==> config.mk <==
export PLATFORM = asap7
export DESIGN_NAME = clip_memory_sequencer
export DESIGN_NICKNAME = d
export VERILOG_FILES = /design/src/rtl/clip_seq_pkg.sv /design/src/rtl/clip_addr_counter.sv /design/src/rtl/clip_memory_sequencer.sv
export SDC_FILE = /design/constraint.sdc
export NUM_CORES = 1
export LEC_CHECK = 0
export BUFFER_PORTS_ARGS = -buffer_cell BUFx2_ASAP7_75t_R
export CORE_ASPECT_RATIO = 0.75
export CORE_MARGIN = 3
export CORE_UTILIZATION = 60
export CORNER = TC
export DETAILED_ROUTE_END_ITERATION = 12
export GPL_ROUTABILITY_DRIVEN = 0
export GPL_TIMING_DRIVEN = 0
export PLACE_DENSITY = 0.85
export SLEW_MARGIN = 20
export SYNTH_ARGS = -nofsm -noshare
export SYNTH_HDL_FRONTEND = slang
export SYNTH_SLANG_ARGS = --single-unit
==> constraint.sdc <==
# times in ps, capacitances in fF
create_clock -name clock -period 560 [get_ports clock]
set_input_delay 56 -clock clock [delete_from_list [all_inputs] [get_ports clock]]
set_output_delay 56 -clock clock [all_outputs]
set_load 2 [all_outputs]
==> src/rtl/clip_seq_pkg.sv <==
// Shared types for the clip memory sequencer.
// Holds FSM states, clip select type and default widths.
package clip_seq_pkg;

  localparam int DEF_ADDR_W   = 17;
  localparam int DEF_SAMPLE_W = 8;

  typedef enum logic [1:0] {
    IDLE,
    REC,
    PLAY,
    PLAY_RD
  } state_t;

  typedef logic clip_id_t;

endpackage

==> src/rtl/clip_addr_counter.sv <==
// Loadable, clearable address counter.
// Saturates at limit and flags the terminal count.
module clip_addr_counter #(
  parameter int W = 17
) (
  input  logic         clock,
  input  logic         reset,
  input  logic         clr,
  input  logic         load,
  input  logic [W-1:0] load_val,
  input  logic         inc,
  input  logic [W-1:0] limit,
  output logic [W-1:0] count,
  output logic         at_limit
);

  assign at_limit = (count == limit);

  always_ff @(posedge clock) begin
    if (!reset) begin
      count <= '0;
    end else if (clr) begin
      count <= '0;
    end else if (load) begin
      count <= load_val;
    end else if (inc && !at_limit) begin
      count <= count + W'(1);
    end
  end

endmodule

==> src/rtl/clip_memory_sequencer.sv <==
// Record/playback sequencer for two clip memories.
// Owns the shared address bus and per-clip length/valid.
module clip_memory_sequencer
  import clip_seq_pkg::*;
#(
  parameter int ADDR_W     = DEF_ADDR_W,
  parameter int SAMPLE_W   = DEF_SAMPLE_W,
  parameter int CLIP_DEPTH = 96000
) (
  input  logic                clock,
  input  logic                reset,
  input  logic                play_req,
  input  logic                record_req,
  input  logic                stop_req,
  input  logic                clip_sel,
  input  logic                des_valid,
  input  logic [SAMPLE_W-1:0] des_data,
  input  logic                ser_ready,
  output logic                ser_valid,
  output logic [SAMPLE_W-1:0] ser_data,
  output logic [ADDR_W-1:0]   mem_addr,
  output logic [SAMPLE_W-1:0] mem_wdata,
  input  logic [SAMPLE_W-1:0] mem1_rdata,
  input  logic [SAMPLE_W-1:0] mem2_rdata,
  output logic                mem1_en,
  output logic                mem1_wen,
  output logic                mem2_en,
  output logic                mem2_wen,
  output logic                enable_des,
  output logic                enable_ser,
  output logic                busy,
  output logic                done,
  output logic [1:0]          clip_valid
);

  // One extra bit so a full clip length is representable.
  localparam int LEN_W = ADDR_W + 1;
  localparam logic [ADDR_W-1:0] LAST =
    ADDR_W'(CLIP_DEPTH - 1);

  typedef logic [LEN_W-1:0] len_t;

  state_t   state, state_n;
  clip_id_t sel, sel_n;

  logic [ADDR_W-1:0] addr;
  logic              at_last;
  logic              cnt_clr;
  logic              cnt_load;
  logic              cnt_inc;

  len_t       clip_len [2];
  len_t       len_n;
  logic       len_we;
  logic [1:0] valid_q, valid_n;

  logic end_pend, end_pend_n;
  logic done_n;
  logic ser_valid_n;
  logic mem_en, mem_wen;

  logic [SAMPLE_W-1:0] rdata;

  clip_addr_counter #(
    .W (ADDR_W)
  ) u_addr (
    .clock    (clock),
    .reset    (reset),
    .clr      (cnt_clr),
    .load     (cnt_load),
    .load_val ('0),
    .inc      (cnt_inc),
    .limit    (LAST),
    .count    (addr),
    .at_limit (at_last)
  );

  always_comb begin
    state_n     = state;
    sel_n       = sel;
    valid_n     = valid_q;
    len_we      = 1'b0;
    len_n       = '0;
    end_pend_n  = end_pend;
    done_n      = 1'b0;
    ser_valid_n = 1'b0;
    cnt_clr     = 1'b0;
    cnt_load    = 1'b0;
    cnt_inc     = 1'b0;
    mem_en      = 1'b0;
    mem_wen     = 1'b0;
    unique case (state)
      IDLE: begin
        if (play_req) begin
          if (valid_q[clip_sel]) begin
            sel_n      = clip_sel;
            cnt_load   = 1'b1;
            end_pend_n = 1'b0;
            state_n    = PLAY;
          end
        end else if (record_req) begin
          sel_n             = clip_sel;
          cnt_load          = 1'b1;
          valid_n[clip_sel] = 1'b0;
          state_n           = REC;
        end
      end
      REC: begin
        mem_en  = des_valid;
        mem_wen = des_valid;
        if ((des_valid && at_last) || stop_req) begin
          len_we       = 1'b1;
          len_n        = {1'b0, addr} + LEN_W'(des_valid);
          valid_n[sel] = (len_n != '0);
          done_n       = 1'b1;
          cnt_clr      = 1'b1;
          state_n      = IDLE;
        end else begin
          cnt_inc = des_valid;
        end
      end
      PLAY: begin
        if (({1'b0, addr} == clip_len[sel]) ||
            stop_req || end_pend) begin
          done_n  = 1'b1;
          cnt_clr = 1'b1;
          state_n = IDLE;
        end else if (ser_ready) begin
          mem_en  = 1'b1;
          state_n = PLAY_RD;
        end
      end
      PLAY_RD: begin
        ser_valid_n = 1'b1;
        cnt_inc     = 1'b1;
        state_n     = PLAY;
        // Last slot cannot be stepped past; end like a stop.
        if (stop_req || at_last) end_pend_n = 1'b1;
      end
      default: state_n = IDLE;
    endcase
  end

  always_ff @(posedge clock) begin
    if (!reset) begin
      state       <= IDLE;
      sel         <= '0;
      valid_q     <= '0;
      clip_len[0] <= '0;
      clip_len[1] <= '0;
      end_pend    <= 1'b0;
      done        <= 1'b0;
      ser_valid   <= 1'b0;
      ser_data    <= '0;
    end else begin
      state     <= state_n;
      sel       <= sel_n;
      valid_q   <= valid_n;
      end_pend  <= end_pend_n;
      done      <= done_n;
      ser_valid <= ser_valid_n;
      if (len_we) clip_len[sel] <= len_n;
      if (ser_valid_n) ser_data <= rdata;
    end
  end

  assign rdata      = sel ? mem2_rdata : mem1_rdata;
  assign mem_addr   = addr;
  assign mem_wdata  = des_data;
  assign mem1_en    = mem_en  & ~sel;
  assign mem1_wen   = mem_wen & ~sel;
  assign mem2_en    = mem_en  &  sel;
  assign mem2_wen   = mem_wen &  sel;
  assign enable_des = (state == REC);
  assign enable_ser = (state == PLAY) ||
                      (state == PLAY_RD);
  assign busy       = (state != IDLE);
  assign clip_valid = valid_q;

endmodule

==> results of run 1 <==
## flip-flops by register name, summed over array words and instances (netlist names), named ones only
register	count
clip_len	36
clip_valid	2
done	1
end_pend	1
sel	1
ser_data	8
ser_valid	1
state	2
u_addr.count	17
## worst min-delay path by stage
stage,from,endpoint,slack [ps]
floorplan,clip_len[0][12],clip_len[0][12],61
global placement,clip_len[0][3],clip_len[0][3],62
detailed placement,clip_len[0][3],clip_len[0][3],62
CTS,clip_sel,flip-flop,27
global route,clip_sel,flip-flop,24
finish,clip_sel,flip-flop,27
## cells in the final DEF, fill, tap and decap left out, drive strengths merged
master    n
BUF     122
INV      71
DFFHQN   70
AO21     56
AND3     42
AND2     39
XNOR2    32
OAI21    26
OR3      25
NAND2    24
OA211    22
OR4      21
NOR2     14
OR2       8
OA21      7
OR5       5
AND4      4
OAI22     3
AOI211    2
AOI21     2
NOR3      2
AND5      2
AO222     1
AO32      1
AO211     1
XOR2      1
OA22      1
## final cells by class
| class | count | area share, % |
|---|---|---|
| clock inverters | 2 | 0.322 |
| multi-input cells | 341 | 49.2 |
| inverters | 69 | 4.20 |
| flip-flops and latches | 70 | 28.2 |
| repair buffers | 64 | 6.44 |
| plain buffers | 44 | 5.63 |
| clock buffers | 14 | 3.52 |
| well taps | 64 | 2.57 |
## cell families after synthesis
kind of cell,count (synthesis)
AND/OR/NAND/NOR,186
buffers and inverters,113
flip-flops,70
AO/OA/AOI/OAI,122
XOR/XNOR,33
## Yosys cell counts
library cell / count / area, um2
INVx2: 2 / 0.117
XNOR2x1: 1 / 0.175
AO222x2: 1 / 0.175
OR5x1: 4 / 0.467
AND5x1: 1 / 0.117
OR3x2: 1 / 0.102
AND3x2: 1 / 0.102
BUFx2: 28 / 2.04
OR2x4: 1 / 0.117
AO21x1: 56 / 4.90
NOR3x1: 1 / 0.160
OAI21x1: 26 / 3.03
OR5x2: 1 / 0.131
AOI211x1: 2 / 0.350
BUFx6f: 7 / 1.02
AOI21x1: 2 / 0.233
AND4x1: 3 / 0.306
BUFx3: 6 / 0.525
AND4x2: 1 / 0.117
OA211x2: 22 / 2.57
OA21x2: 7 / 0.714
AO211x2: 1 / 0.233
BUFx12f: 1 / 0.262
AND3x1: 41 / 3.59
OR4x2: 3 / 0.350
XNOR2x2: 31 / 4.97
AND2x2: 39 / 3.41
AND5x2: 1 / 0.292
OR2x2: 7 / 0.612
OA22x2: 1 / 0.146
AO32x1: 1 / 0.117
NOR2x1: 14 / 1.22
OR3x1: 24 / 2.10
DFFHQNx1: 70 / 20.4
NOR3x2: 1 / 0.292
NAND2x1: 24 / 2.10
BUFx4f: 2 / 0.233
OR4x1: 18 / 1.84
INVx1: 67 / 2.93
XOR2x2: 1 / 0.160
OAI22x1: 3 / 0.437
## worst reg2reg max path, stage delays in order, from the launching register on
cell	delay (ps)
DFFHQNx1	72
INVx1	42
BUFx2	45
AO21x1	31
XNOR2x2	37
OR4x1	48
OR4x1	42
AND3x2	29
BUFx3	33
AND2x2	25
## metal layers
metal / global-route usage, % / share of wire, % / vias to the layer above
M7: 0 / 0 / -
M5: 2.28 / 5.3 / 0
M1: - / - / 1906
M2: 14.7 / 34 / 2637
M3: 13.5 / 46 / 414
M4: 3.30 / 15 / 64
M6: 0 / 0 / 0
## where the power goes
group	switching [mW]	internal, mW	total, mW
combinational	0.0753	0.0721	0.147
sequential	0.00454	0.157	0.162
clock	0.0605	0.0952	0.156
total	0.140	0.325	0.465
==> impl_results.md, run 1 <==
- Worst reg2reg path depth: 9
- Max_slew headroom: 75.8%
- Clock sink count: 70
- Initial core utilization: 62.1%
- Fillers: 530
- Worst EP required: 504 ps
- DR vias/cell: 7.52
- Worst vdd ir: 2.38 mV
- Overflow after GRT: 0
- All-Layer GR Usage: 6.94%
- Syn_area_per_cell: 0.121 um2
- Total power: 0.465 mW
- Site Rows: 32
- Final Hold Fails: 0
- Nets@finish: 631
- Reg-to-reg endpoint: u_addr.count[4]
- Share of layout cells above drive strength 1: 40.7%
- Max-Cap Viols: 0
- WHS: 26.5 ps
- Hold path cells: 2
- Crit Path Max Fanout: 10
- CTS clk-pin slew, worst paths: 26 ps
- Post-Place Cells: 652
- Critical path buffers and inverters: 3
- Worst reg-to-reg setup slack: 152 ps
- Die Area: 266 um2
- Number of gates resized after CTS: 0
- Crit path time final: 515 ps
- CTS Buf Count: 9
- Clock Tree Buf Depth: 2
- Antenna viol nets, final: 0
- Post-Syn Area: 63.2 um2
- Status: finished clean
- H-tree Lvls: 3
- M3 wire length: 717 um
- Antenna diodes: 0
- Non-filler cells, final: 668
- Simple-gate area share of the yosys netlist: 27.6%
- Worst min path class: in -> reg
- Vias in the first global route: 4,503
- Final core occ: 71.3%
- Setup CP Type: reg -> out
- First-pass GRT wire length: 2.39 mm
- Largest net degree at the start of global routing: 14
- Syn Nets: 556
- End point of the critical path: mem2_en
- M4 wire length: 228 um
- CP Cell Sequence: INVx1 > BUFx2 > AO21x1 > XNOR2x2 > OR4x1 > OR4x1 > AO32x1 > AND2x2 > BUFx2
- Avg WL per Cell: 2.33 um
- Unique masters post-synth: 41
- Slew Viols, Final: 0
- XOR/XNOR Fraction of Synth Area: 8.40%
- Setup TNS: 0 ps
- Storage cell area: 20.4 um2
- Worst EP arrival: 459 ps
- Worst Slack Setup Final: 45.2 ps
- Final Setup Violations: 0
- Fin area: 72.5 um2
- Synth warn: 1
- Die Y: 14.9 um
- Crit end category: output port
- Synth Instances: 524
- IO Port Bufs: 64
- Post-synthesis compound-gate area fraction: 20.4%
- P&R area growth vs syn: 14.7%
- Placed cell area: 69.7 um2
- Cell at the slowest stage of the critical path: DFFHQNx1
- Core Region: 102 um2
- Layout Skew: 4.94 ps
- Drt total wl: 1.56 mm
- Tcrit/Tclk final: 91.9%
- Worst Setup Start Kind: flip-flop
- Detailed Place HPWL: 1.25 mm
- Postcts setup bufs: 0
- Clock tree root driver cell: BUFx4
- DR vias: 5,021
- Drt first pass iters: 3
- Worst Max-Slew Pin Slew: 77.5 ps
- DRC viols: 0
- Hold-fix buffers, CTS: 0
- Slowest stage delay, CP: 72 ps
- Register area share after synthesis: 32.3%
- Top Ports: 76
- Adder-cell share of the synthesized area: 0%
- Multi-input logic area: 35.6 um2
- Critical path depth in cells: 9
- Leakage dissipation: 75.2 nW
- CTS tree: built
- Insertion delay to the later sink of the worst-skew pair: 66 ps
- Post-placement setup slack: 125 ps
- Die Width: 17.8 um
- Unrepaired setup endpoints after global routing: no
- Max Clock Freq: 1.94 GHz
- PD cells: 6410 mW/mm2
- Critical path's top delay family: simple AND/OR/NAND/NOR gates
- Largest family of logic cells by synthesized area: simple AND/OR/NAND/NOR gates
- M2 WL: 528 um
- Flops & latches, synth: 70
- DR iter-0 viols: 84
No activity file was read; power rests on OpenSTA's default activity.
==> run 2: changes to the inputs <==
- CTS_BUF_LIST: unset -> BUFx4_ASAP7_75t_R BUFx8_ASAP7_75t_R
- PLACE_DENSITY: 0.85 -> 0.84
- SYNTH_HIERARCHICAL: unset -> 1
- SYNTH_MINIMUM_KEEP_SIZE: unset -> 0
- clock period: 560 -> 655 ps (I/O delays scaled with it)
==> impl_results.md, run 2 <==
- Grt peak-use layer: M2
- CTS Buf Count: 9 (unchanged)
- All-Layer GR Usage: 7.19% (+0.25 points)
- Adder-cell share of the synthesized area: 0% (unchanged)
- Setup CP Type: reg -> out
- XOR/XNOR Fraction of Synth Area: 10.8% (+2.4 points)
- Post-synth ARST share: 0% (unchanged)
- P&R area growth vs syn: 13.6%
- Detailed Place HPWL: 1.36 mm (+8.8%)
- First-pass GRT wire length: 2.68 mm (+12%)
- Slew Viols, Final: 0 (unchanged)
- Register area share after synthesis: 28.8% (-3.5 points)
- CTS tree: built
- Crit path time final: 517 ps
- Worst min path class: in -> reg
- Max-Cap Viols: 0 (unchanged)
- Avg WL per Cell: 2.23 um (-4.5%)
- Unrepaired setup endpoints after global routing: no
- Setup TNS: 0 ps (unchanged)
- Largest register FFs: 36 (unchanged)
- Leakage dissipation: 75.4 nW (+0.31%)
- Vias in the first global route: 5,153 (+14%)
- DR iter-0 viols: 165 (+96%)
- IO Port Bufs: 66 (+3.1%)
- DRC viols: 0 (unchanged)
- Unique masters post-synth: 38 (-7.3%)
- Highest-count cells in the layout ignoring fill and taps: BUFx2, INVx1, AO21x1, DFFHQNx1, AND3x1
- DR vias/cell: 7.37 (-2.0%)
- Fillers: 624 (+18%)
- Drt first pass iters: 4 (+1)
- Number of gates resized after CTS: 0 (unchanged)
- Final Setup Violations: 0 (unchanged)
- PD cells: 4190 mW/mm2 (-35%)
- Worst EP arrival: 452 ps (-7 ps)
- M4 Use GR: 3.78% (+0.48 points)
- Post-Syn Area: 70.8 um2 (+12%)
- Flops & latches, synth: 70 (unchanged)
- Postcts setup bufs: 0 (unchanged)
- Insertion delay to the later sink of the worst-skew pair: 64 ps (-2 ps)
- Worst vdd ir: 1.80 mV (-24%)
- Placed cell area: 78.9 um2 (+13%)
- Post-synthesis compound-gate area fraction: 21.9% (+1.5 points)
- Synth warn: 33 (+32)
- Layout Skew: 4.60 ps (-0.340 ps)
- Top Ports: 76 (unchanged)
- GR Layer Usage M2: 17.2% (+2.5 points)
- Clock sink count: 70 (unchanged)
- Top cell type's share of synthesized area: 28.8% (-3.5 points)
- Simple-gate area share of the yosys netlist: 27.3% (-0.26 points)
- Top reg by flops: clip_len
- Biggest regs: clip_len: 36 flops, u_addr/count: 17 flops, ser_data: 8 flops
- Drt total wl: 1.75 mm (+12%)
- Synth Instances: 605 (+15%)
- Antenna diodes: 0 (unchanged)
- Syn_area_per_cell: 0.117 um2 (-3.0%)
- Largest family of logic cells by synthesized area: simple AND/OR/NAND/NOR gates
- Largest cells by area after synthesis: DFFHQNx1, AO21x1, XNOR2x2
- Most frequent cells after synthesis: INVx1, AO21x1, DFFHQNx1
- Clock tree root driver cell: BUFx4
- Slowest stage delay, CP: 52 ps (-20 ps)
- Initial core utilization: 63.7% (+1.6 points)
- Nets@finish: 746 (+18%)
- Die Y: 15.4 um (+3.5%)
- Site Rows: 33 (+3.1%)
- Status: finished clean
- Most common cell in the netlist: INVx1
- Crit end category: output port
- Synth Flop Type: DFFHQNx1
- Fin area: 80.4 um2 (+11%)
- Largest net degree at the start of global routing: 12 (-2)
- Worst EP required: 590 ps (+86 ps)
- Die Area: 286 um2 (+7.5%)
- CP Cell Sequence: BUFx3 > INVx2 > BUFx2 > AO21x1 > XNOR2x2 > OR4x1 > OR4x1 > AO32x1 > AND2x2 > BUFx2
- H-tree Lvls: 3 (unchanged)
- Max_slew headroom: 73.5% (-2.3 points)
- Commonest non-fill, non-tap cell in the layout: BUFx2
- DR vias: 5,775 (+15%)
- Share of layout cells above drive strength 1: 35.9% (-4.8 points)
- Cell at the slowest stage of the critical path: OR4x1
- Tcrit/Tclk final: 79.0%
- Worst Max-Slew Pin Slew: 84.8 ps (+7.32 ps)
- Area leader, netlist: DFFHQNx1
- Overflow after GRT: 0 (unchanged)
- Crit Path Max Fanout: 10 (unchanged)
- Final Hold Fails: 0 (unchanged)
- Clock Tree Buf Depth: 2 (unchanged)
- Antenna viol nets, final: 0 (unchanged)
- Core Region: 111 um2 (+9.3%)
- Multi-input logic area: 42.5 um2 (+19%)
- Worst Setup Start Kind: flip-flop
- Die Width: 18.5 um (+3.9%)
- Storage cell area: 20.4 um2 (unchanged)
- CTS clk-pin slew, worst paths: 23 ps (-2 ps)
- Max Clock Freq: 1.93 GHz
- Hold-fix buffers, CTS: 0 (unchanged)
- M3 Resource Use GR: 12.7% (-0.77 points)
==> run 2: cells by family after synthesis <==
family / after synthesis
AND/OR/NAND/NOR: 204
XOR/XNOR: 47
flip-flops: 70
buffers and inverters: 133
AO/OA/AOI/OAI: 149
other: 2
==> run 2: final timing paths <==
path | start | to | slack (ps) | depth (start not counted)
worst max-delay path | flip-flop | mem2_en | 138 | 10
worst min-delay path | ser_ready | state[0] | 35 | 4
worst max register to register | flip-flop | u_addr/count[9] | 183 | 13
worst min register to register | clip_len[0][15] | clip_len[0][15] | 63 | 2
==> run 2: area by class of cell <==
cell class / count / share of cell area (%)
Inverter: 86 / 4.70
Buffer: 47 / 4.95
Tie cell: 34 / 1.85
Clock inverter: 4 / 0.345
Tap cell: 66 / 2.39
Sequential cell: 70 / 25.4
Multi-Input combinational cell: 400 / 52.9
Timing Repair Buffer: 66 / 5.99
Clock buffer: 11 / 1.49
==> run 2: power by group <==
part / switching [mW] / total (mW) / internal [mW]
clock: 0.0451 / 0.0796 / 0.0345
combinational: 0.0580 / 0.117 / 0.0592
sequential: 0.00579 / 0.140 / 0.134
==> run 2: through the flow <==
step           utilization [%]  hold WS [ps]  std cells  worst slack (ps)  total power, mW
6_report                  72.3          35.0        784               138            0.337
5_1_grt                   72.3          32.2        784               121            0.347
4_1_cts                   72.3          33.6        784               139            0.337
3_5_place_dp              71.0          62.4        769               190            0.262
3_3_place_gp              71.0          62.7        769               192            0.260
2_1_floorplan                -          60.6        637               236            0.240
==> run 2: metal layers <==
layer	routed length [um]	part of all wire, %
M4	306	18
M3	736	42
M6	2	0.11
M5	34	1.9
M7	0	0
M2	665	38
==> run 2: worst max-delay path, delay by kind of cell, from the launching register on <==
kind / cells / cell delay, ps
AO/OA/AOI/OAI: 2 / 67
flip-flops: 1 / 50
buffers and inverters: 4 / 120
XOR/XNOR: 1 / 35
AND/OR/NAND/NOR: 3 / 113
==> run 3: changes to the inputs <==
- clock period: 655 -> 520 ps (I/O delays scaled with it)
==> impl_results.md, run 3 (same netlist as run 2, synthesis figures left out) <==
- Clock share of power: 23.7% (about the same)
- Final Hold Fails: 0 (unchanged)
- Sw frac: 32.4% (about the same)
- Post-Place Cells: 769 (unchanged)
- First-pass GRT wire length: 2.68 mm (unchanged)
- Top reg by flops: clip_len
- Leakage dissipation: 75.5 nW (about the same)
- Non-filler cells, final: 784 (unchanged)
- Setup CP Type: reg -> out
- Max Clock Freq: 2.01 GHz
- Highest-count cells in the layout ignoring fill and taps: BUFx2, INVx1, AO21x1, DFFHQNx1, AND3x1
- Insertion delay to the later sink of the worst-skew pair: 64 ps (about the same)
- Largest net degree at the start of global routing: 12 (unchanged)
- Layout Skew: 4.76 ps (+0.152 ps)
- Biggest regs: clip_len: 36 flops, u_addr/count: 17 flops, ser_data: 8 flops
- Die Area: 286 um2 (unchanged)
- Postcts setup bufs: 0 (unchanged)
- Setup TNS: 0 ps (unchanged)
- DR vias: 5,778 (+0.052%)
- Worst vdd ir: 2.26 mV (+26%)
- Net switching power: 0.137 mW (+26%)
- Sequential Power Share: 41.5% (about the same)
- Number of gates resized after CTS: 0 (unchanged)
- Drt total wl: 1.75 mm (unchanged)
- Drt first pass iters: 4 (unchanged)
- Worst min path class: in -> reg
- DR iter-0 viols: 163 (-1.2%)
- Overflow after GRT: 0 (unchanged)
- Fin area: 80.4 um2 (about the same)
- Initial core utilization: 63.7% (unchanged)
- Share of layout cells above drive strength 1: 35.9% (unchanged)
- Post-placement setup slack: 55.5 ps (-135 ps)
- Site Rows: 33 (unchanged)
- DR vias/cell: 7.37 (about the same)
- Clock Tree Buf Depth: 2 (unchanged)
- CTS Buf Count: 9 (unchanged)
- CTS tree: built
- Nets@finish: 746 (unchanged)
- Antenna viol nets, final: 0 (unchanged)
- Commonest non-fill, non-tap cell in the layout: BUFx2
- Slew Viols, Final: 0 (unchanged)
- Internal power: 0.287 mW (+26%)
- Top Ports: 76 (unchanged)
- Antenna diodes: 0 (unchanged)
- Tcrit/Tclk final: 95.6%
- Largest register FFs: 36 (unchanged)
- Placed cell area: 78.9 um2 (unchanged)
- Avg WL per Cell: 2.23 um (unchanged)
- Max_slew headroom: 73.5% (about the same)
- Detailed Place HPWL: 1.36 mm (unchanged)
- Crit Path Max Fanout: 10 (unchanged)
- Max-Cap Viols: 0 (unchanged)
- H-tree Lvls: 3 (unchanged)
- Clock sink count: 70 (unchanged)
- Crit path time final: 497 ps
- Clock tree root driver cell: BUFx4
- Hold-fix buffers, CTS: 0 (unchanged)
- Worst EP arrival: 445 ps (-7 ps)
- DRC viols: 0 (unchanged)
- Die Y: 15.4 um (unchanged)
- CTS clk-pin slew, worst paths: 23 ps (about the same)
- Die Width: 18.5 um (unchanged)
- WHS: 21.5 ps (-13.5 ps)
- Worst Setup Start Kind: flip-flop
- Worst Max-Slew Pin Slew: 84.8 ps (-0.000549 ps)
- Combinational Power Share: 34.9% (about the same)
- Crit end category: output port
- P&R area growth vs syn: 13.6% (about the same)
- Status: finished clean
- Vias in the first global route: 5,153 (unchanged)
- All-Layer GR Usage: 7.19% (unchanged)
- Unrepaired setup endpoints after global routing: no
- PD cells: 5280 mW/mm2 (+26%)
- Final Setup Violations: 0 (unchanged)
- Core Region: 111 um2 (unchanged)
- Worst Slack Setup Final: 22.9 ps (-115 ps)
- Worst EP required: 468 ps (-121 ps)
- IO Port Bufs: 66 (unchanged)
==> run 3: cell count changes in the layout (fill, tap and decap cells not counted) <==
cell	previous run	this run
BUFx3	3	4
BUFx2	103	102
==> run 3: final cells by class <==
cell class | instances | area [um2]
well taps | 66 | 1.92
plain buffers | 47 | 3.99
flip-flops and latches | 70 | 20.4
clock inverters | 4 | 0.277
repair buffers | 66 | 4.81
tie cells | 34 | 1.49
clock buffers | 11 | 1.20
inverters | 86 | 3.78
fillers | 626 | 30.7
multi-input cells | 400 | 42.5
==> run 3: stage by stage <==
step | total power, mW | util [%]
2_1_floorplan | 0.303 | -
3_3_place_gp | 0.328 | 71.0
3_5_place_dp | 0.329 | 71.0
4_1_cts | 0.424 | 72.3
5_1_grt | 0.437 | 72.3
6_report | 0.424 | 72.3
==> run 3: layer usage <==
layer	wire (um)	vias up	GRT usage [%]
M3	736	455	12.7
M4	297	43	3.78
M1	-	2239	-
M5	34	4	1.48
M7	0	-	0
M2	674	3035	17.2
M6	2	2	0
==> run 3: critical path: stages (launching register included) <==
cell	delay, ps
DFFHQNx1	50
BUFx3	30
INVx2	28
BUFx3	35
AO21x1	25
XNOR2x2	35
OR4x1	41
OR4x1	52
AO32x1	39
AND2x2	21
BUFx2	21
==> run 3: power groups by stage <==
| stage | sequential (mW) | combinational, mW | clock [mW] |
|---|---|---|---|
| 2_1_floorplan | 0.182 | 0.121 | 0 |
| 6_report | 0.176 | 0.148 | 0.100 |
| 3_3_place_gp | 0.183 | 0.145 | 0 |
| 3_5_place_dp | 0.183 | 0.147 | 0 |
| 5_1_grt | 0.176 | 0.154 | 0.106 |
| 4_1_cts | 0.176 | 0.147 | 0.101 |
==> run 3: final timing paths <==
| kind | start | to | slack (ps) | depth (start not counted) |
|---|---|---|---|---|
| max | flip-flop | mem2_en | 23 | 10 |
| min | ser_ready | state[0] | 21 | 4 |
| max reg2reg | flip-flop | u_addr/count[9] | 55 | 13 |
| min reg2reg | clip_len[0][15] | clip_len[0][15] | 63 | 2 |
